This run uses the ASAP7 PDK with modified .lib files. The gates' delay, capacitance and power values were changed, so the results differ from those of the original ASAP7. The other PDK files (.lef, .gds, wire RC) are unchanged.

**config.mk**
```make
export PLATFORM = asap7
export DESIGN_NAME = metaframe_generator
export DESIGN_NICKNAME = d
export VERILOG_FILES = /design/src/rtl/metaframe_generator.sv
export SDC_FILE = /design/constraint.sdc
export NUM_CORES = 1
export LEC_CHECK = 0
export ABC_AREA = 1
export BUFFER_PORTS_ARGS = -buffer_cell BUFx4_ASAP7_75t_R
export CAP_MARGIN = 20
export CORE_MARGIN = 2.5
export CORE_UTILIZATION = 45
export CORNER = TC
export CTS_BUF_LIST = BUFx16f_ASAP7_75t_R
export DETAILED_ROUTE_END_ITERATION = 6
export PLACE_DENSITY = 0.86
export SYNTH_ARGS = -nofsm -noshare
export SYNTH_HDL_FRONTEND = slang
export SYNTH_SLANG_ARGS = --single-unit
export TC_NLDM_LIB_FILES = /design/modified/asap7sc7p5t_AO_RVT_TT_nldm_211120.lib /design/modified/asap7sc7p5t_INVBUF_RVT_TT_nldm_220122.lib /design/modified/asap7sc7p5t_OA_RVT_TT_nldm_211120.lib /design/modified/asap7sc7p5t_SIMPLE_RVT_TT_nldm_211120.lib /design/modified/asap7sc7p5t_SEQ_RVT_TT_nldm_220123.lib
```
**constraint.sdc**
```tcl
# times in ps, capacitances in fF
create_clock -name USER_CLK -period 540 [get_ports USER_CLK]
set_clock_uncertainty 5 [all_clocks]
set_input_delay 108 -clock USER_CLK [delete_from_list [all_inputs] [get_ports USER_CLK]]
set_output_delay 108 -clock USER_CLK [all_outputs]
set_load 5 [all_outputs]
```
**src/rtl/metaframe_generator.sv**
```systemverilog
// Per-lane Interlaken metaframe scheduler feeding the lane scrambler.
// Emits sync/scrambler-state/skip/diagnostic words in fixed slots, payload or idle elsewhere.
module metaframe_generator #(
    parameter int          TX_DATA_WIDTH    = 64,
    parameter int          METAFRAME_LENGTH = 2048,
    parameter logic [63:0] SYNC_WORD        = 64'h78f678f678f678f6,
    parameter logic [63:0] SKIP_WORD        = 64'h21e421e421e421e4,
    parameter logic [63:0] IDLE_WORD        = 64'h8000000000000000
) (
    input  logic                     USER_CLK,
    input  logic                     SYSTEM_RESET_N,
    input  logic [TX_DATA_WIDTH-1:0] DATA_IN,
    input  logic [1:0]               HEADER_IN,
    input  logic                     DATA_IN_VALID,
    output logic                     DATA_IN_READY,
    input  logic                     LANE_STATUS,
    input  logic                     LINK_STATUS,
    input  logic [31:0]              CRC32_IN,
    output logic [TX_DATA_WIDTH-1:0] DATA_OUT,
    output logic [1:0]               HEADER_OUT,
    output logic                     FRAME_START
);

    localparam int CW = $clog2(METAFRAME_LENGTH);

    localparam logic [CW-1:0] S_SYNC     = CW'(0);
    localparam logic [CW-1:0] S_SCRAM    = CW'(1);
    localparam logic [CW-1:0] S_SKIP     = CW'(2);
    localparam logic [CW-1:0] S_PAY_LO   = CW'(3);
    localparam logic [CW-1:0] S_PAY_HI   = CW'(METAFRAME_LENGTH - 2);
    localparam logic [CW-1:0] S_DIAG     = CW'(METAFRAME_LENGTH - 1);

    localparam logic [1:0]  HDR_CTRL   = 2'b10;
    localparam logic [63:0] SCRAM_WORD = {6'b001010, 58'h0};

    logic [CW-1:0]            slot_q;
    logic [CW-1:0]            slot_d;
    logic [TX_DATA_WIDTH-1:0] data_q;
    logic [TX_DATA_WIDTH-1:0] data_d;
    logic [1:0]               hdr_q;
    logic [1:0]               hdr_d;
    logic                     fs_q;
    logic                     fs_d;
    logic                     payload_slot;

    assign payload_slot  = (slot_q >= S_PAY_LO) && (slot_q <= S_PAY_HI);
    assign DATA_IN_READY = SYSTEM_RESET_N && payload_slot;

    assign DATA_OUT    = data_q;
    assign HEADER_OUT  = hdr_q;
    assign FRAME_START = fs_q;

    // Free-running slot counter, wrapping at the metaframe length.
    always_comb begin
        slot_d = (slot_q == S_DIAG) ? '0 : slot_q + 1'b1;
    end

    // Select the word for the current slot; payload slots fall back to idle.
    always_comb begin
        data_d = IDLE_WORD;
        hdr_d  = HDR_CTRL;
        fs_d   = 1'b0;
        unique case (slot_q)
            S_SYNC: begin
                data_d = SYNC_WORD;
                fs_d   = 1'b1;
            end
            S_SCRAM: data_d = SCRAM_WORD;
            S_SKIP:  data_d = SKIP_WORD;
            S_DIAG: begin
                data_d = {6'b011001, 24'h0, LANE_STATUS,
                          LINK_STATUS, CRC32_IN};
            end
            default: begin
                if (DATA_IN_VALID) begin
                    data_d = DATA_IN;
                    hdr_d  = HEADER_IN;
                end
            end
        endcase
    end

    // Register counter and outputs; reset abandons the current metaframe.
    always_ff @(posedge USER_CLK) begin
        if (!SYSTEM_RESET_N) begin
            slot_q <= '0;
            data_q <= '0;
            hdr_q  <= 2'b00;
            fs_q   <= 1'b0;
        end else begin
            slot_q <= slot_d;
            data_q <= data_d;
            hdr_q  <= hdr_d;
            fs_q   <= fs_d;
        end
    end

endmodule
```
**asap7_excerpts/config.mk**
```make
# Some lines of asap7/config.mk
# A value set with ?= is a default, which the design's own settings replace.
export DONT_USE_CELLS          = *x1p*_ASAP7* *xp*_ASAP7*
export DONT_USE_CELLS          += SDF* ICG*
export IO_PLACER_H             ?= M4
export IO_PLACER_V             ?= M5
export MIN_ROUTING_LAYER       ?= M2
export MIN_CLK_ROUTING_LAYER   ?= M4
export MAX_ROUTING_LAYER       ?= M7
```
**asap7_excerpts/tech.lef**
```lef
# Some lines of asap7/lef/asap7_tech_1x_201209.lef
LAYER M1
  TYPE ROUTING ;
  DIRECTION VERTICAL ;
  PITCH 0.036 ;
  WIDTH 0.018 ;
END M1
LAYER M2
  TYPE ROUTING ;
  DIRECTION HORIZONTAL ;
  WIDTH 0.018 ;
  PITCH 0.045 0.036 ;
END M2
LAYER M3
  TYPE ROUTING ;
  DIRECTION VERTICAL ;
  PITCH 0.036 ;
  WIDTH 0.018 ;
END M3
LAYER M4
  TYPE ROUTING ;
  DIRECTION HORIZONTAL ;
  PITCH 0.048 ;
  WIDTH 0.024 ;
END M4
LAYER M5
  TYPE ROUTING ;
  DIRECTION VERTICAL ;
  PITCH 0.048 ;
  WIDTH 0.024 ;
END M5
LAYER M6
  TYPE ROUTING ;
  DIRECTION HORIZONTAL ;
  PITCH 0.064 ;
  WIDTH 0.032 ;
END M6
LAYER M7
  TYPE ROUTING ;
  DIRECTION VERTICAL ;
  PITCH 0.064 ;
  WIDTH 0.032 ;
  TYPE ROUTING ;
  DIRECTION VERTICAL ;
END M7
# Some lines of asap7/lef/asap7sc7p5t_28_R_1x_220121a.lef
SITE asap7sc7p5t
  CLASS CORE ;
  SIZE 0.054 BY 0.270 ;
END asap7sc7p5t
```
**asap7_excerpts/setRC.tcl**
```tcl
# Some lines of asap7/setRC.tcl
# kohm/um and fF/um, for estimates until the routed wires are extracted.
set_layer_rc -layer M2 -resistance 4.62311E-02 -capacitance 1.84542E-01
set_layer_rc -layer M3 -resistance 3.63251E-02 -capacitance 1.53955E-01
set_layer_rc -layer M4 -resistance 2.03083E-02 -capacitance 1.89434E-01
set_layer_rc -layer M5 -resistance 1.93005E-02 -capacitance 1.71593E-01
set_layer_rc -layer M6 -resistance 1.18619E-02 -capacitance 1.76146E-01
set_layer_rc -layer M7 -resistance 1.25311E-02 -capacitance 1.47030E-01
set_wire_rc -signal -resistance 3.23151E-02 -capacitance 1.73323E-01
set_wire_rc -clock -resistance 5.13971E-02 -capacitance 1.44549E-01
```
**asap7_excerpts/modified/cells.lib**
```liberty
/* modified .lib (not the original values) */
/* An excerpt, not the whole library; the values are the modified ones that the flow read. It holds,
   for a selection of cell families, the type with the most total area after synthesis of run 1. It
   also covers part of the worst setup path after synthesis of run 1. Some of that path's arcs have
   their delay table, with only the index points near the path's slews and loads. Where several
   tables fit an arc's edges, the slowest sets its delay; tables that set no delay on this path are
   left out. Further tables are examples, with their first few index points only. Units and nominal
   conditions, the same in each file, are given once. Other cells, attributes and tables are
   omitted. */
/* /design/modified/asap7sc7p5t_AO_RVT_TT_nldm_211120.lib (modified) */
library (asap7sc7p5t_AO_RVT_TT_nldm_211120) {
  delay_model : table_lookup;
  capacitive_load_unit (1,ff);
  leakage_power_unit : "1pW";
  time_unit : "1ps";
  voltage_unit : "1V";
  nom_voltage : 0.7;
  lu_table_template (delay_template_7x7_x1) {
    variable_1 : input_net_transition;
    variable_2 : total_output_net_capacitance;
  }
  cell (AOI211x1_ASAP7_75t_R) {
    area : 0.17496;
    pin (Y) {
      direction : output;
      function : "(!A1 * !B * !C) + (!A2 * !B * !C)";
      timing () {
        related_pin : "B";
        timing_sense : negative_unate;
        timing_type : combinational;
        when : "(!A1 * A2 * !C)";
        cell_rise (delay_template_7x7_x1) {
          index_1 ("20, 40, 80");
          index_2 ("0.72, 1.44, 2.88");
          values ( \
            "16.8598, 21.2195, 29.7257", \
            "20.3957, 25.6212, 34.8361", \
            "25.4678, 31.9652, 43.0461" \
          );
        }
      }
    }
    pin (A1) {
      direction : input;
      capacitance : 0.657082;
      rise_capacitance : 0.650689;
      fall_capacitance : 0.657082;
    }
    pin (A2) {
      direction : input;
      capacitance : 0.724046;
      rise_capacitance : 0.711419;
      fall_capacitance : 0.724046;
    }
    pin (B) {
      direction : input;
      capacitance : 0.704538;
      rise_capacitance : 0.69357;
      fall_capacitance : 0.704538;
    }
    pin (C) {
      direction : input;
      capacitance : 0.771352;
      rise_capacitance : 0.771352;
      fall_capacitance : 0.770808;
    }
  }
  cell (AOI21x1_ASAP7_75t_R) {
    area : 0.11664;
    leakage_power () {
      value : 93.9497;
    }
    pin (Y) {
      direction : output;
      function : "(!A1 * !B) + (!A2 * !B)";
    }
    pin (A1) {
      direction : input;
      capacitance : 0.890016;
      rise_capacitance : 0.879064;
      fall_capacitance : 0.890016;
    }
    pin (A2) {
      direction : input;
      capacitance : 0.770631;
      rise_capacitance : 0.770631;
      fall_capacitance : 0.769972;
    }
    pin (B) {
      direction : input;
      capacitance : 0.907496;
      rise_capacitance : 0.907496;
      fall_capacitance : 0.90592;
    }
  }
}
/* /design/modified/asap7sc7p5t_INVBUF_RVT_TT_nldm_220122.lib (modified) */
library (asap7sc7p5t_INVBUF_RVT_TT_nldm_211120) {
  lu_table_template (delay_template_7x7_x1) {
    variable_1 : input_net_transition;
    variable_2 : total_output_net_capacitance;
  }
  power_lut_template (power_template_7x7_x1) {
    variable_1 : input_transition_time;
    variable_2 : total_output_net_capacitance;
  }
  cell (BUFx12f_ASAP7_75t_R) {
    area : 0.26244;
    pin (Y) {
      direction : output;
      function : "A";
      timing () {
        related_pin : "A";
        timing_sense : positive_unate;
        timing_type : combinational;
        cell_fall (delay_template_7x7_x1) {
          index_1 ("10, 20, 40, 80");
          index_2 ("23.04, 46.08, 92.16");
          values ( \
            "20.2896, 26.089, 37.1149", \
            "23.1655, 28.9683, 39.9854", \
            "28.2724, 34.1328, 45.1991", \
            "35.3687, 41.3921, 52.4928" \
          );
        }
      }
    }
    pin (A) {
      direction : input;
      capacitance : 2.24916;
      rise_capacitance : 2.24916;
      fall_capacitance : 2.24775;
    }
  }
  cell (BUFx2_ASAP7_75t_R) {
    area : 0.0729;
    leakage_power () {
      value : 109.141;
    }
    pin (Y) {
      direction : output;
      function : "A";
    }
    pin (A) {
      direction : input;
      capacitance : 0.512908;
      rise_capacitance : 0.512908;
      fall_capacitance : 0.512861;
    }
  }
  cell (INVx1_ASAP7_75t_R) {
    area : 0.04374;
    leakage_power () {
      value : 18.4172;
    }
    pin (Y) {
      direction : output;
      function : "!A";
      internal_power () {
        related_pin : "A";
        rise_power (power_template_7x7_x1) {
          index_1 ("5, 10, 20");
          index_2 ("0.72, 1.44, 2.88");
          values ( \
            "0.154402, 0.158441, 0.161171", \
            "0.147621, 0.151432, 0.152599", \
            "0.145244, 0.147653, 0.152442" \
          );
        }
      }
    }
    pin (A) {
      direction : input;
      capacitance : 0.719116;
      rise_capacitance : 0.719116;
      fall_capacitance : 0.718791;
    }
  }
  cell (INVx2_ASAP7_75t_R) {
    area : 0.05832;
    pin (Y) {
      direction : output;
      function : "!A";
      timing () {
        related_pin : "A";
        timing_sense : negative_unate;
        timing_type : combinational;
        cell_rise (delay_template_7x7_x1) {
          index_1 ("10, 20");
          index_2 ("2.88, 5.76");
          values ( \
            "12.1943, 18.4655", \
            "16.1529, 22.6507" \
          );
        }
      }
    }
    pin (A) {
      direction : input;
      capacitance : 1.38366;
      rise_capacitance : 1.38366;
      fall_capacitance : 1.38227;
    }
  }
}
/* /design/modified/asap7sc7p5t_OA_RVT_TT_nldm_211120.lib (modified) */
library (asap7sc7p5t_OA_RVT_TT_nldm_211120) {
  lu_table_template (delay_template_7x7_x1) {
    variable_1 : input_net_transition;
    variable_2 : total_output_net_capacitance;
  }
  cell (OAI21x1_ASAP7_75t_R) {
    area : 0.11664;
    leakage_power () {
      value : 50.4306;
    }
    pin (Y) {
      direction : output;
      function : "(!A1 * !A2) + (!B)";
      timing () {
        related_pin : "A1";
        timing_sense : negative_unate;
        timing_type : combinational;
        cell_rise (delay_template_7x7_x1) {
          index_1 ("5, 10, 20");
          index_2 ("0.72, 1.44, 2.88");
          values ( \
            "11.8813, 15.1586, 21.6628", \
            "13.6259, 16.936, 23.4813", \
            "17.2445, 20.7264, 27.2944" \
          );
        }
      }
    }
    pin (A1) {
      direction : input;
      capacitance : 0.990036;
      rise_capacitance : 0.990036;
      fall_capacitance : 0.976375;
    }
    pin (A2) {
      direction : input;
      capacitance : 0.847722;
      rise_capacitance : 0.847722;
      fall_capacitance : 0.847656;
    }
    pin (B) {
      direction : input;
      capacitance : 1.11311;
      rise_capacitance : 1.11121;
      fall_capacitance : 1.11311;
    }
  }
}
/* /design/modified/asap7sc7p5t_SIMPLE_RVT_TT_nldm_211120.lib (modified) */
library (asap7sc7p5t_SIMPLE_RVT_TT_nldm_211120) {
  lu_table_template (delay_template_7x7_x1) {
    variable_1 : input_net_transition;
    variable_2 : total_output_net_capacitance;
  }
  power_lut_template (power_template_7x7_x1) {
    variable_1 : input_transition_time;
    variable_2 : total_output_net_capacitance;
  }
  cell (AND2x2_ASAP7_75t_R) {
    area : 0.08748;
    leakage_power () {
      value : 64.408;
    }
    pin (Y) {
      direction : output;
      function : "(A * B)";
      timing () {
        related_pin : "A";
        timing_sense : positive_unate;
        timing_type : combinational;
        cell_rise (delay_template_7x7_x1) {
          index_1 ("5, 10");
          index_2 ("1.44, 2.88");
          values ( \
            "30.021, 35.5569", \
            "31.8924, 37.4116" \
          );
        }
      }
    }
    pin (A) {
      direction : input;
      capacitance : 0.560658;
      rise_capacitance : 0.560658;
      fall_capacitance : 0.545319;
    }
    pin (B) {
      direction : input;
      capacitance : 0.610534;
      rise_capacitance : 0.610189;
      fall_capacitance : 0.610534;
    }
  }
  cell (NAND2x1_ASAP7_75t_R) {
    area : 0.08748;
    leakage_power () {
      value : 48.3548;
    }
    pin (Y) {
      direction : output;
      function : "(!A) + (!B)";
    }
    pin (A) {
      direction : input;
      capacitance : 0.782245;
      rise_capacitance : 0.782245;
      fall_capacitance : 0.753637;
    }
    pin (B) {
      direction : input;
      capacitance : 0.782361;
      rise_capacitance : 0.781186;
      fall_capacitance : 0.782361;
    }
  }
  cell (NAND3x1_ASAP7_75t_R) {
    area : 0.16038;
    pin (Y) {
      direction : output;
      function : "(!A) + (!B) + (!C)";
      timing () {
        related_pin : "C";
        timing_sense : negative_unate;
        timing_type : combinational;
        cell_rise (delay_template_7x7_x1) {
          index_1 ("20, 40, 80, 160");
          index_2 ("0.72, 1.44");
          values ( \
            "30.8993, 35.5435", \
            "41.7989, 47.2699", \
            "57.7741, 65.2052", \
            "80.8545, 90.4334" \
          );
        }
      }
    }
    pin (A) {
      direction : input;
      capacitance : 1.02193;
      rise_capacitance : 1.02107;
      fall_capacitance : 1.02193;
    }
    pin (B) {
      direction : input;
      capacitance : 0.995661;
      rise_capacitance : 0.995661;
      fall_capacitance : 0.953664;
    }
    pin (C) {
      direction : input;
      capacitance : 0.95432;
      rise_capacitance : 0.95432;
      fall_capacitance : 0.908358;
    }
  }
  cell (NOR2x1_ASAP7_75t_R) {
    area : 0.08748;
    leakage_power () {
      value : 44.3139;
    }
    pin (Y) {
      direction : output;
      function : "(!A * !B)";
      internal_power () {
        related_pin : "B";
        rise_power (power_template_7x7_x1) {
          index_1 ("5, 10");
          index_2 ("0.72, 1.44");
          values ( \
            "0.417388, 0.425568", \
            "0.404156, 0.416742" \
          );
        }
      }
    }
    pin (A) {
      direction : input;
      capacitance : 1.14155;
      rise_capacitance : 1.09867;
      fall_capacitance : 1.14155;
    }
    pin (B) {
      direction : input;
      capacitance : 1.15959;
      rise_capacitance : 1.15959;
      fall_capacitance : 1.15677;
    }
  }
  cell (NOR3x1_ASAP7_75t_R) {
    area : 0.16038;
    pin (Y) {
      direction : output;
      function : "(!A * !B * !C)";
      timing () {
        related_pin : "C";
        timing_sense : negative_unate;
        timing_type : combinational;
        cell_fall (delay_template_7x7_x1) {
          index_1 ("40, 80");
          index_2 ("0.72, 1.44");
          values ( \
            "23.8653, 27.2372", \
            "32.5336, 37.1321" \
          );
        }
      }
    }
    pin (A) {
      direction : input;
      capacitance : 1.50006;
      rise_capacitance : 1.50006;
      fall_capacitance : 1.49655;
    }
    pin (B) {
      direction : input;
      capacitance : 1.45716;
      rise_capacitance : 1.39875;
      fall_capacitance : 1.45716;
    }
    pin (C) {
      direction : input;
      capacitance : 1.40813;
      rise_capacitance : 1.34355;
      fall_capacitance : 1.40813;
    }
  }
  cell (OR3x1_ASAP7_75t_R) {
    area : 0.08748;
    leakage_power () {
      value : 42.4782;
    }
    pin (Y) {
      direction : output;
      function : "(A) + (B) + (C)";
      timing () {
        related_pin : "A";
        timing_sense : positive_unate;
        timing_type : combinational;
        cell_rise (delay_template_7x7_x1) {
          index_1 ("5, 10");
          index_2 ("0.72, 1.44, 2.88");
          values ( \
            "17.8283, 21.9291, 29.7221", \
            "20.0737, 24.1668, 31.9721" \
          );
        }
      }
    }
    pin (A) {
      direction : input;
      capacitance : 0.709811;
      rise_capacitance : 0.709811;
      fall_capacitance : 0.707294;
    }
    pin (B) {
      direction : input;
      capacitance : 0.663674;
      rise_capacitance : 0.650092;
      fall_capacitance : 0.663674;
    }
    pin (C) {
      direction : input;
      capacitance : 0.664018;
      rise_capacitance : 0.649168;
      fall_capacitance : 0.664018;
    }
  }
  cell (XOR2x2_ASAP7_75t_R) {
    area : 0.16038;
    leakage_power () {
      value : 95.718;
    }
    pin (Y) {
      direction : output;
      function : "(A * !B) + (!A * B)";
      timing () {
        related_pin : "A";
        timing_sense : positive_unate;
        timing_type : combinational;
        when : "!B";
        cell_rise (delay_template_7x7_x1) {
          index_1 ("5, 10, 20");
          index_2 ("1.44, 2.88");
          values ( \
            "20.8296, 24.3622", \
            "21.9204, 25.4506", \
            "23.9429, 27.4567" \
          );
        }
      }
    }
    pin (A) {
      direction : input;
      capacitance : 0.745878;
      rise_capacitance : 0.679709;
      fall_capacitance : 0.745878;
    }
    pin (B) {
      direction : input;
      capacitance : 0.787345;
      rise_capacitance : 0.787345;
      fall_capacitance : 0.781113;
    }
  }
}
/* /design/modified/asap7sc7p5t_SEQ_RVT_TT_nldm_220123.lib (modified) */
library (asap7sc7p5t_SEQ_RVT_TT_nldm_220123) {
  lu_table_template (delay_template_7x7) {
    variable_1 : input_net_transition;
    variable_2 : total_output_net_capacitance;
  }
  power_lut_template (passive_power_template_7x1) {
    variable_1 : input_transition_time;
  }
  cell (DFFHQNx1_ASAP7_75t_R) {
    area : 0.2916;
    leakage_power () {
      value : 176.897;
    }
    pin (QN) {
      direction : output;
      function : "IQN";
      timing () {
        related_pin : "CLK";
        timing_sense : non_unate;
        timing_type : rising_edge;
        cell_fall (delay_template_7x7) {
          index_1 ("5, 10");
          index_2 ("1.44, 2.88, 5.76");
          values ( \
            "57.2109, 66.6077, 80.6495", \
            "59.1741, 68.5719, 82.6141" \
          );
        }
      }
    }
    pin (CLK) {
      direction : input;
      capacitance : 0.427262;
      rise_capacitance : 0.42702;
      fall_capacitance : 0.427262;
      internal_power () {
        when : "(!D * !QN)";
        fall_power (passive_power_template_7x1) {
          index_1 ("5, 10");
          values ( \
            "0.745988, 0.741527" \
          );
        }
      }
    }
    pin (D) {
      direction : input;
      capacitance : 0.50294;
      rise_capacitance : 0.50294;
      fall_capacitance : 0.500135;
    }
    ff (IQN,IQNN) {
      clocked_on : "CLK";
      next_state : "!D";
    }
  }
}
```
The following results are with the modified .lib, not the original.
# Cells and area after synthesis of run 1, for the excerpt's cell types
[synth_cells_by_type]
columns = ["lib_cell", "n", "area_um2"]
rows = [
  ["DFFHQNx1", 78, 22.745],
  ["NOR2x1", 61, 5.336],
  ["INVx1", 91, 3.980],
  ["AOI21x1", 26, 3.033],
  ["NAND2x1", 31, 2.712],
  ["AND2x2", 24, 2.100],
  ["BUFx2", 21, 1.531],
  ["OAI21x1", 13, 1.516],
  ["INVx2", 6, 0.350],
  ["NOR3x1", 2, 0.321],
  ["XOR2x2", 2, 0.321],
  ["BUFx12f", 1, 0.262],
  ["OR3x1", 3, 0.262],
  ["AOI211x1", 1, 0.175],
  ["NAND3x1", 1, 0.160],
  ["other types (14)", 83, 11.285],
  ["all cells", 444, 56.089],
]

# Slew, load and delay along the worst setup path after synthesis of run 1
# OpenSTA, ideal clock, no wires.
[synth_launch]
path_kind = "register to output"
launch_clk_at_ps = 0.0
[synth_path_arcs]
columns = ["lib_cell", "arc", "edge_in_out", "in_slew_ps", "load_cap_fF", "cell_delay_ps", "t_out_ps"]
rows = [
  ["DFFHQNx1", "CLK->QN", "rise->fall", 0.0, 5.63, 78.1, 78.1],
  ["NAND3x1", "C->Y", "fall->rise", 59.1, 1.34, 55.0, 133.0],
  ["NOR3x1", "C->Y", "rise->fall", 55.0, 1.22, 29.8, 162.8],
  ["AOI211x1", "B->Y", "fall->rise", 29.3, 1.15, 21.4, 184.2],
  ["BUFx6f", "A->Y", "rise->rise", 28.1, 6.92, 20.8, 205.0],
  ["NAND2x2", "B->Y", "rise->fall", 12.4, 6.20, 25.2, 230.2],
  ["BUFx12f", "A->Y", "fall->fall", 36.3, 26.50, 28.2, 258.4],
  ["INVx2", "A->Y", "fall->rise", 18.5, 5.00, 20.3, 278.7],
]
[synth_capture]
arrival_time_ps = 278.7
t_required_ps = 427.0
setup_slack_ps = 148.3

The following results are with the modified .lib, not the original.
==> results.md, run 1 <==
- M4 routed WL: 156 um
- FMAX: 2140 MHz
- WHS Path Cells: 2
- Core area: approximately 120 um2
- RR Endpoint: DATA_OUT[37]$_SDFF_PN0_
- Unrepaired setup endpoints after global routing: false
- Remaining DRCs: 0
- DR pass1 iterations: 4
- Boundary Pins: about 170
- Net Switching: 135 uW
- Antenna fix cells: 0
- M3 WL: 653 um
- Least-Margin Pin Slew: 146 ps
- Vias per cell: 5.99
- Share of cells above drive strength 1: 0.421
- Hold path startpoint: slot_q[6]$_SDFF_PP0_
- Power Dens Cells: around 7700 nW/um2
- Syn Std Cell Area: 56.1 um2
- Max Buffers Root-to-Sink: 2
- GRT Util Overall: 0.0689
- Row count: 40
- Routed Antenna Nets: 0
- TritonCTS clock tree: done
- Global-route wire length before repair: 2240 um
- Die height: 16.2 um
- Reg2reg setup slack: 109 ps
- DP HPWL: ~1200 um
- Max-Cap Viols: 0
- Minimum clock period: 467 ps
- Post-CTS sizing: 0
- Reg2Reg Depth: 7
- Worst skew pair latency: 38 ps
- Clock power share: 0.355
- Commonest non-fill, non-tap cell in the layout: BUFx4
- Worst hold endpoint: slot_q[6]$_SDFF_PP0_
- Mapped Nets: 547
- Post-layout nets: approximately 700
- Grt total ovfl: 0
- # H-tree levels: 3
- Post-synthesis sequential area ratio: 0.406
- Worst flop-to-flop path startpoint: slot_q[0]$_SDFF_PP0_
- Largest net degree at the start of global routing: 50
- Routability cong.: 0.562
- Die area: 261 um2
- Sequential power share: 0.422
- CP startpoint kind: flip-flop
- M2 Wirelength: 454 um
- Vias in the first global route: 4169
- Net Sw Frac: 0.229
- Synth Instances: ~440
- Outcome: finished clean
- Crit Path Max Fanout: 15
- Drt wl/cell: 2.16 um
- Critical Path Start: slot_q[0]$_SDFF_PP0_
- Cts hold-fix bufs: 0
- Final Cycle Share: 0.865
- Syn Area/Cell: approximately 0.13 um2
- Leak Pwr: between 40 and 50 nW
- WP data required: 427 ps
- Clk slew on worst S/H paths: 9 ps
- # Post-CTS Setup Buffers: 0
- Starting density of the core: 0.467
- CP Capture Type: output pin
- Max VDD drop: between 0.005 and 0.006 V
- Logic pwr share: 0.222
- P_int: 455 uW
- Filler cells: ~550
- Yosys Warn Count: 1
- CP arrival: roughly 350 ps
- TritonCTS Buffers: 9
- Pins over their slew limit: 0
- Hold WS: approximately 76 ps
- Area grow syn2layout: 37.5%
- PortBufs: 170
- Yosys cell types: 29
- TNS Setup: 0 ps
- Clk sinks: 78
- Total wire length: 1490 um
- Iter 0 DRT Violations: 51
- Endpoints failing hold: 0
- DIE WIDTH: 16.2 um
- Flop and latch count out of synthesis: 78
- Power, Total: slightly below 600 uW
- Setup Viol. Count Final: 0
- Root Buffer: BUFx16f
- Setup Crit Path Kind: flip-flop to output pin
- Rel. slew slack: 0.545
- Hold WC Path Type: flip-flop to flip-flop
- Most frequent cells in the layout: BUFx4, INVx1, DFFHQNx1
- Via Count: 4124
-- final cells by class --
type                    count  area [um2]  area share
well taps                  80        2.33      0.0303
repair buffers            175        17.8       0.231
clock buffers               9        2.89      0.0374
clock inverters             7       0.423     0.00548
inverters                  98        4.43      0.0575
multi-input cells         241        26.5       0.344
flip-flops and latches     78        22.7       0.295
-- worst max path at each step --
| stage | to | slack [ps] | cells past startpoint |
|---|---|---|---|
| CTS | DATA_IN_READY | 72 | 7 |
| finish | DATA_IN_READY | 73 | 7 |
| detailed placement | DATA_OUT[50]$_SDFF_PN0_ | 113 | 7 |
| global route | DATA_IN_READY | 54 | 7 |
| global placement | DATA_IN_READY | 123 | 7 |
| floorplan | DATA_IN_READY | 148 | 7 |
-- synth_stat cells --
library cell,n,area share
XOR2x2,2,0.0057
OAI21x1,13,0.027
AOI211x1,1,0.0031
NAND3x1,1,0.0029
BUFx2,21,0.027
INVx1,91,0.071
AOI21x1,26,0.054
BUFx12f,1,0.0047
AO21x1,15,0.023
AND3x1,5,0.0078
BUFx4f,1,0.0021
NOR2x2,5,0.013
AND2x2,24,0.037
OR2x2,1,0.0016
NOR2x1,61,0.095
OA21x2,13,0.024
INVx4,1,0.0016
NOR3x2,8,0.042
NOR3x1,2,0.0057
AOI22x1,11,0.029
NAND3x2,1,0.0052
NAND2x2,5,0.013
BUFx3,1,0.0016
DFFHQNx1,78,0.41
OR3x1,3,0.0047
BUFx6f,3,0.0078
INVx2,6,0.0062
NAND2x1,31,0.048
AO22x1,13,0.030
-- critical path, stage by stage, from the launching register on --
cell and delay [ps]:
DFFHQNx1 86, NOR2x2 28, NAND2x2 39, NOR3x1 55, AOI211x1 42, NAND2x2 27
INVx2 12, BUFx4 24
-- per-stage QoR --
stage / utilization / cells / area, um2 / setup slack (ps)
CTS: 0.642 / 688 / 77.1 / 71.9
global route: 0.642 / 688 / 77.1 / 54.3
finish: 0.642 / 688 / 77.1 / 72.9
floorplan: - / 444 / 56.1 / 148
detailed placement: 0.614 / 672 / 73.8 / 113
global placement: 0.614 / 672 / 73.8 / 123
-- cells by family (layout without fill, tap and decap cells) --
| family | Yosys count | in the layout | synth area share |
|---|---|---|---|
| xor+xnor | 2 | 2 | 0.00572 |
| compound gates | 92 | 92 | 0.190 |
| simple gates | 147 | 147 | 0.276 |
| flops | 78 | 78 | 0.406 |
| buf+inv | 125 | 289 | 0.122 |
-- registers in the layout, indices dropped and copies added, names as in the netlist --
| name | cells |
|---|---|
| DATA_OUT | 64 |
| slot_q | 11 |
| HEADER_OUT | 2 |
| FRAME_START | 1 |
-- metal layers --
layer  track usage  vias up
M5          0.0609        4
M4          0.0366      129
M6               0        0
M3           0.128      245
M2           0.118     2088
M1               -     1658
M7               0        -
-- power by group through the flow --
stage | Combinational (mW) | Clock, mW | Sequential [mW]
floorplan | 0.0832 | 0 | 0.253
global placement | 0.131 | 0 | 0.253
detailed placement | 0.132 | 0 | 0.254
CTS | 0.133 | 0.211 | 0.250
global route | 0.137 | 0.216 | 0.250
finish | 0.131 | 0.210 | 0.249
No activity file was read; power rests on OpenSTA's default activity.
==> inputs of run 2 (changes only) <==
--- a/config.mk
+++ b/config.mk
@@ -8,11 +8,11 @@
 export ABC_AREA = 1
 export BUFFER_PORTS_ARGS = -buffer_cell BUFx4_ASAP7_75t_R
 export CAP_MARGIN = 20
-export CORE_MARGIN = 2.5
 export CORE_UTILIZATION = 45
 export CORNER = TC
 export CTS_BUF_LIST = BUFx16f_ASAP7_75t_R
 export DETAILED_ROUTE_END_ITERATION = 6
+export MAX_ROUTING_LAYER = M5
 export PLACE_DENSITY = 0.86
 export SYNTH_ARGS = -nofsm -noshare
 export SYNTH_HDL_FRONTEND = slang
The following results are with the modified .lib, not the original.
==> run 2 against run 1 <==
Setup slack improved by 24 ps. Combinational power about the same. Power decreased by 1.1%. Clock power decreased by 3%. Count of clock-buffer cells in the layout unchanged. Final cell count increased by 0.15%.
==> results.md, run 2 (synthesized netlist as in run 1, its figures left out) <==
- Max Buffers Root-to-Sink: 2
- Cts hold-fix bufs: 0
- Iter 0 DRT Violations: 63
- Via Count: 4036
- CP arrival: 330 ps
- Remaining DRCs: 0
- Unrepaired setup endpoints after global routing: false
- Drt wl/cell: approximately 1.8 um
- Leak Pwr: 48.5 nW
- DIE WIDTH: around 13 um
- Global-route wire length before repair: 1940 um
- Outcome: finished clean
- Net Sw Frac: 0.223
- Share of cells above drive strength 1: 0.420
- GRT Util Overall: 0.114
- Die height: 13.2 um
- Boundary Pins: approximately 170
- Routability cong.: 0.597
- Clock power share: 0.349
- FMAX: 2260 MHz
- Fin area: roughly 77 um2
- Power Dens Cells: 7580 nW/um2
- TritonCTS clock tree: done
- Pins over their slew limit: 0
- Pre-CTS WS: 104 ps
- Post-CTS sizing: 0
- Most frequent cells in the layout: BUFx4, INVx1, DFFHQNx1
- Final Cycle Share: 0.820
- Vias per cell: slightly below 6
- Worst skew pair latency: 37 ps
- Max VDD drop: 0.00464 V
- P_int: 454 uW
- Endpoints failing hold: 0
- DP HPWL: ~990 um
- Setup Crit Path Kind: flip-flop to output pin
- Setup Viol. Count Final: 0
- Worst path bufs/invs: 2
- Rel. slew slack: 0.569
- # Post-CTS Setup Buffers: 0
- TNS Setup: 0 ps
- Largest net degree at the start of global routing: 50
- CP startpoint kind: flip-flop
- Antenna fix cells: 0
- Clk sinks: 78
- Root Buffer: BUFx16f
- Area grow syn2layout: 37.4%
- Critical-path cell list: NAND3x1, NOR3x1, AOI211x1, NAND2x2, INVx2, BUFx4
- Max reg flops: 64
- Top delay family on crit path: simple AND/OR/NAND/NOR gates
- Minimum clock period: 443 ps
- Slowest stage cell on the critical path: DFFHQNx1
- DR pass1 iterations: 3
- Crit Path Max Fanout: 11
- Die area: 173 um2
- Commonest non-fill, non-tap cell in the layout: BUFx4
- Max-Cap Viols: 0
- Net Switching: 130 uW
- Clk slew on worst S/H paths: approximately 8.3 ps
- Setup ws final: between 90 and 100 ps
- PortBufs: 170
- Least-Margin Pin Slew: ~140 ps
- Grt total ovfl: 0
- Starting density of the core: 0.455
- Core area: between 100 and 150 um2
- Row count: 41
- Vias in the first global route: 4042
- Logic pwr share: 0.223
- # H-tree levels: 3
- Total wire length: 1210 um
- CP peak stage delay: 86 ps
- Post-layout nets: 706
- CP Capture Type: output pin
- TritonCTS Buffers: 9
- Hold WC Path Type: flip-flop to flip-flop
- WP data required: 427 ps
- Routed Antenna Nets: 0
- Sequential power share: 0.427
- Post-Place Cell Area: 73.8 um2
## run 2: tightest hold or removal path: cells and delay by family (launching register included)
kind | cells | cell delay [ps]
AOI/OAI and AO/OA | 1 | 22
DFF | 1 | 62
and+or+nand+nor | 1 | 9
## run 2: final timing paths
check | from | to | slack (ps) | cells past startpoint
max | slot_q[2]$_SDFF_PP0_ | DATA_IN_READY | 97 | 6
min | slot_q[6]$_SDFF_PP0_ | slot_q[6]$_SDFF_PP0_ | 76 | 2
max reg2reg | slot_q[0]$_SDFF_PP0_ | DATA_OUT[50]$_SDFF_PN0_ | 103 | 8
min reg2reg | slot_q[6]$_SDFF_PP0_ | slot_q[6]$_SDFF_PP0_ | 76 | 2
## run 2: layer usage
metal	routed length, um	track usage	vias up
M1	-	-	1656
M2	435	0.176	1984
M3	532	0.158	252
M4	86	0.0263	144
M5	153	0.0742	0
M6	0	-	0
M7	0	-	-
## run 2: power groups by stage
stage,clock network [mW],registers (mW),logic (mW)
5_1_grt,0.212,0.250,0.135
2_1_floorplan,0,0.253,0.0832
6_report,0.204,0.250,0.131
4_1_cts,0.205,0.250,0.131
3_5_place_dp,0,0.254,0.131
3_3_place_gp,0,0.253,0.130
## run 2: cell type report
cell class                 instances  area (um2)
fill                             557        46.1
clock inverter                     6       0.321
clock buffer                       9        2.89
sequential                        78        22.7
inverter                          98        4.43
timing repair buffer             175        17.8
tap                               82        2.39
multi-input combinational        241        26.5
## run 2: through the flow
step | total power, mW | util | hold WS (ps) | cells
detailed placement | 0.385 | 0.600 | 75.7 | 674
global placement | 0.383 | 0.600 | 73.4 | 674
global route | 0.597 | 0.626 | 77.3 | 689
CTS | 0.586 | 0.626 | 76.3 | 689
finish | 0.584 | 0.626 | 75.8 | 689
floorplan | 0.336 | - | 71.2 | 444
==> inputs of run 3 (changes only) <==
--- a/config.mk
+++ b/config.mk
@@ -13,7 +13,7 @@
 export CTS_BUF_LIST = BUFx16f_ASAP7_75t_R
 export DETAILED_ROUTE_END_ITERATION = 6
 export MAX_ROUTING_LAYER = M5
-export PLACE_DENSITY = 0.86
+export PLACE_DENSITY = 0.88
 export SYNTH_ARGS = -nofsm -noshare
 export SYNTH_HDL_FRONTEND = slang
 export SYNTH_SLANG_ARGS = --single-unit
==> constraint.sdc (replaced) <==
# times in ps, capacitances in fF
create_clock -name USER_CLK -period 390 [get_ports USER_CLK]
set_clock_uncertainty 5 [all_clocks]
set_input_delay 78 -clock USER_CLK [delete_from_list [all_inputs] [get_ports USER_CLK]]
set_output_delay 78 -clock USER_CLK [all_outputs]
set_load 5 [all_outputs]
The following results are with the modified .lib, not the original.
==> run 3 against run 2 <==
Count of clock-buffer cells in the layout is the same. Clock power grew 37%. Register-to-register slack lost 69 ps. Via count grew 1.7%. Critical path type unchanged. Critical endpoint unchanged. Critical path depth grew 2. Largest cell class unchanged. Die area is the same. Non-clock buffer count grew 8. Cell area grew 0.78%. Sequential cell count is the same.
==> results.md, run 3 (synthesized netlist as in run 1, its figures left out) <==
- Hold WS: 58.5 ps
- Final Cycle Share: 0.965
- PortBufs: 170
- Vias per cell: 5.91
- Remaining DRCs: 0
- Rel. slew slack: 0.585
- Cts hold-fix bufs: 0
- FMAX: 2660 MHz
- Max reg flops: 64
- Area grow syn2layout: 38.4%
- Max-Cap Viols: 0
- Outcome: finished clean
- Multi-input gate area: between 20 and 30 um2
- # H-tree levels: 3
- Row count: 41
- Share of cells above drive strength 1: 0.426
- GRT Util Overall: 0.117
- FF/Latch Area: 22.7 um2
- Boundary Pins: 171
- Hold WC Path Type: primary input to flip-flop
- Iter 0 DRT Violations: 63
- TritonCTS clock tree: done
- Routed Antenna Nets: 0
- Post-layout nets: 714
- Drt wl/cell: 1.79 um
- Minimum clock period: around 380 ps
- M4 GRT Util: 0.0307
- Clk sinks: between 70 and 80
- Grt peak-use layer: M3
- Grt total ovfl: 0
- Crit Path Max Fanout: 5
- Setup Crit Path Kind: flip-flop to output pin
- Total wire length: approximately 1200 um
- Power, Total: 808 uW
- Max VDD drop: 0.00801 V
- TNS Setup: 0 ps
- CP startpoint kind: flip-flop
- TritonCTS Buffers: 9
- Leak Pwr: 49.4 nW
- DR pass1 iterations: 4
- Vias in the first global route: 4176
- Least-Margin Pin Slew: between 100 and 150 ps
- CP arrival: slightly below 300 ps
- Filler cells: around 550
- Die height: 13.2 um
- Core area: approximately 120 um2
- DP HPWL: 991 um
- Routability cong.: approximately 0.6
- M3 usage in global routing: 0.179
- Root Buffer: BUFx16f
- Unrepaired setup endpoints after global routing: false
- Most frequent cells in the layout: BUFx4, INVx1, DFFHQNx1
- Via Count: 4106
- Endpoints failing hold: 0
- WP data required: 307 ps
- Power Dens Cells: approximately 10000 nW/um2
- Setup Viol. Count Final: 0
- Pins over their slew limit: 0
- DIE WIDTH: 13.2 um
- Die area: roughly 170 um2
- Antenna fix cells: 0
- Commonest non-fill, non-tap cell in the layout: BUFx4
- Clk slew on worst S/H paths: between 8 and 9 ps
- Starting density of the core: 0.455
- Global-route wire length before repair: 2010 um
- Max Buffers Root-to-Sink: 2
- CP Capture Type: output pin
- Routing usage on M2: 0.174
- Worst skew pair latency: 37 ps
- Largest net degree at the start of global routing: 50
-- run 3: through the flow --
| step | cell area, um2 | instances | worst slack, ps | util |
|---|---|---|---|---|
| floorplan | 56.1 | 444 | 28.3 | - |
| global placement | 74.5 | 681 | 47.5 | 0.605 |
| detailed placement | 74.5 | 681 | 35.4 | 0.605 |
| CTS | 77.6 | 694 | 4.95 | 0.630 |
| global route | 77.7 | 695 | 2.74 | 0.631 |
| finish | 77.7 | 695 | 13.6 | 0.631 |
-- run 3: final timing paths --
path | from | end | slack, ps | cells past startpoint
setup / recovery | slot_q[4]$_SDFF_PP0_ | DATA_IN_READY | 14 | 8
hold reg to reg | slot_q[6]$_SDFF_PP0_ | slot_q[6]$_SDFF_PP0_ | 78 | 2
setup reg to reg | slot_q[5]$_SDFF_PP0_ | DATA_OUT[55]$_SDFF_PN0_ | 35 | 8
hold / removal | DATA_IN[63] | DATA_OUT[63]$_SDFF_PP0_ | 59 | 3
-- run 3: critical path: stages (launching register included) --
cell      delay, ps
DFFHQNx1         73
INVx4            24
NOR2x2           16
NAND2x2          31
NOR3x1           24
AOI211x1         29
NAND2x2          23
INVx2            10
BUFx4            24
-- run 3: area by class of cell --
| class | count | area share |
|---|---|---|
| clock buffers | 9 | 0.0372 |
| flip-flops and latches | 78 | 0.293 |
| inverters | 98 | 0.0573 |
| well taps | 82 | 0.0308 |
| clock inverters | 4 | 0.00263 |
| repair buffers | 183 | 0.238 |
| multi-input cells | 241 | 0.341 |
-- run 3: per-layer routing --
layer  routed length [um]  share of wire  up-vias
M7                      0              0        -
M6                      0              0        0
M5                    132           0.11        0
M4                    111          0.089      142
M3                    591           0.47      280
M2                    411           0.33     2014
M1                      -              -     1670
-- run 3: power breakdown --
group          total (mW)  switching (mW)  internal (mW)
Sequential          0.345         0.00582          0.339
Clock               0.279          0.0859          0.193
Combinational       0.184          0.0873         0.0971
-- run 3: timing repair --
item	in CTS	in global routing
gates resized for setup	0	1
setup endpoints to repair	0	1
setup buffers	0	1
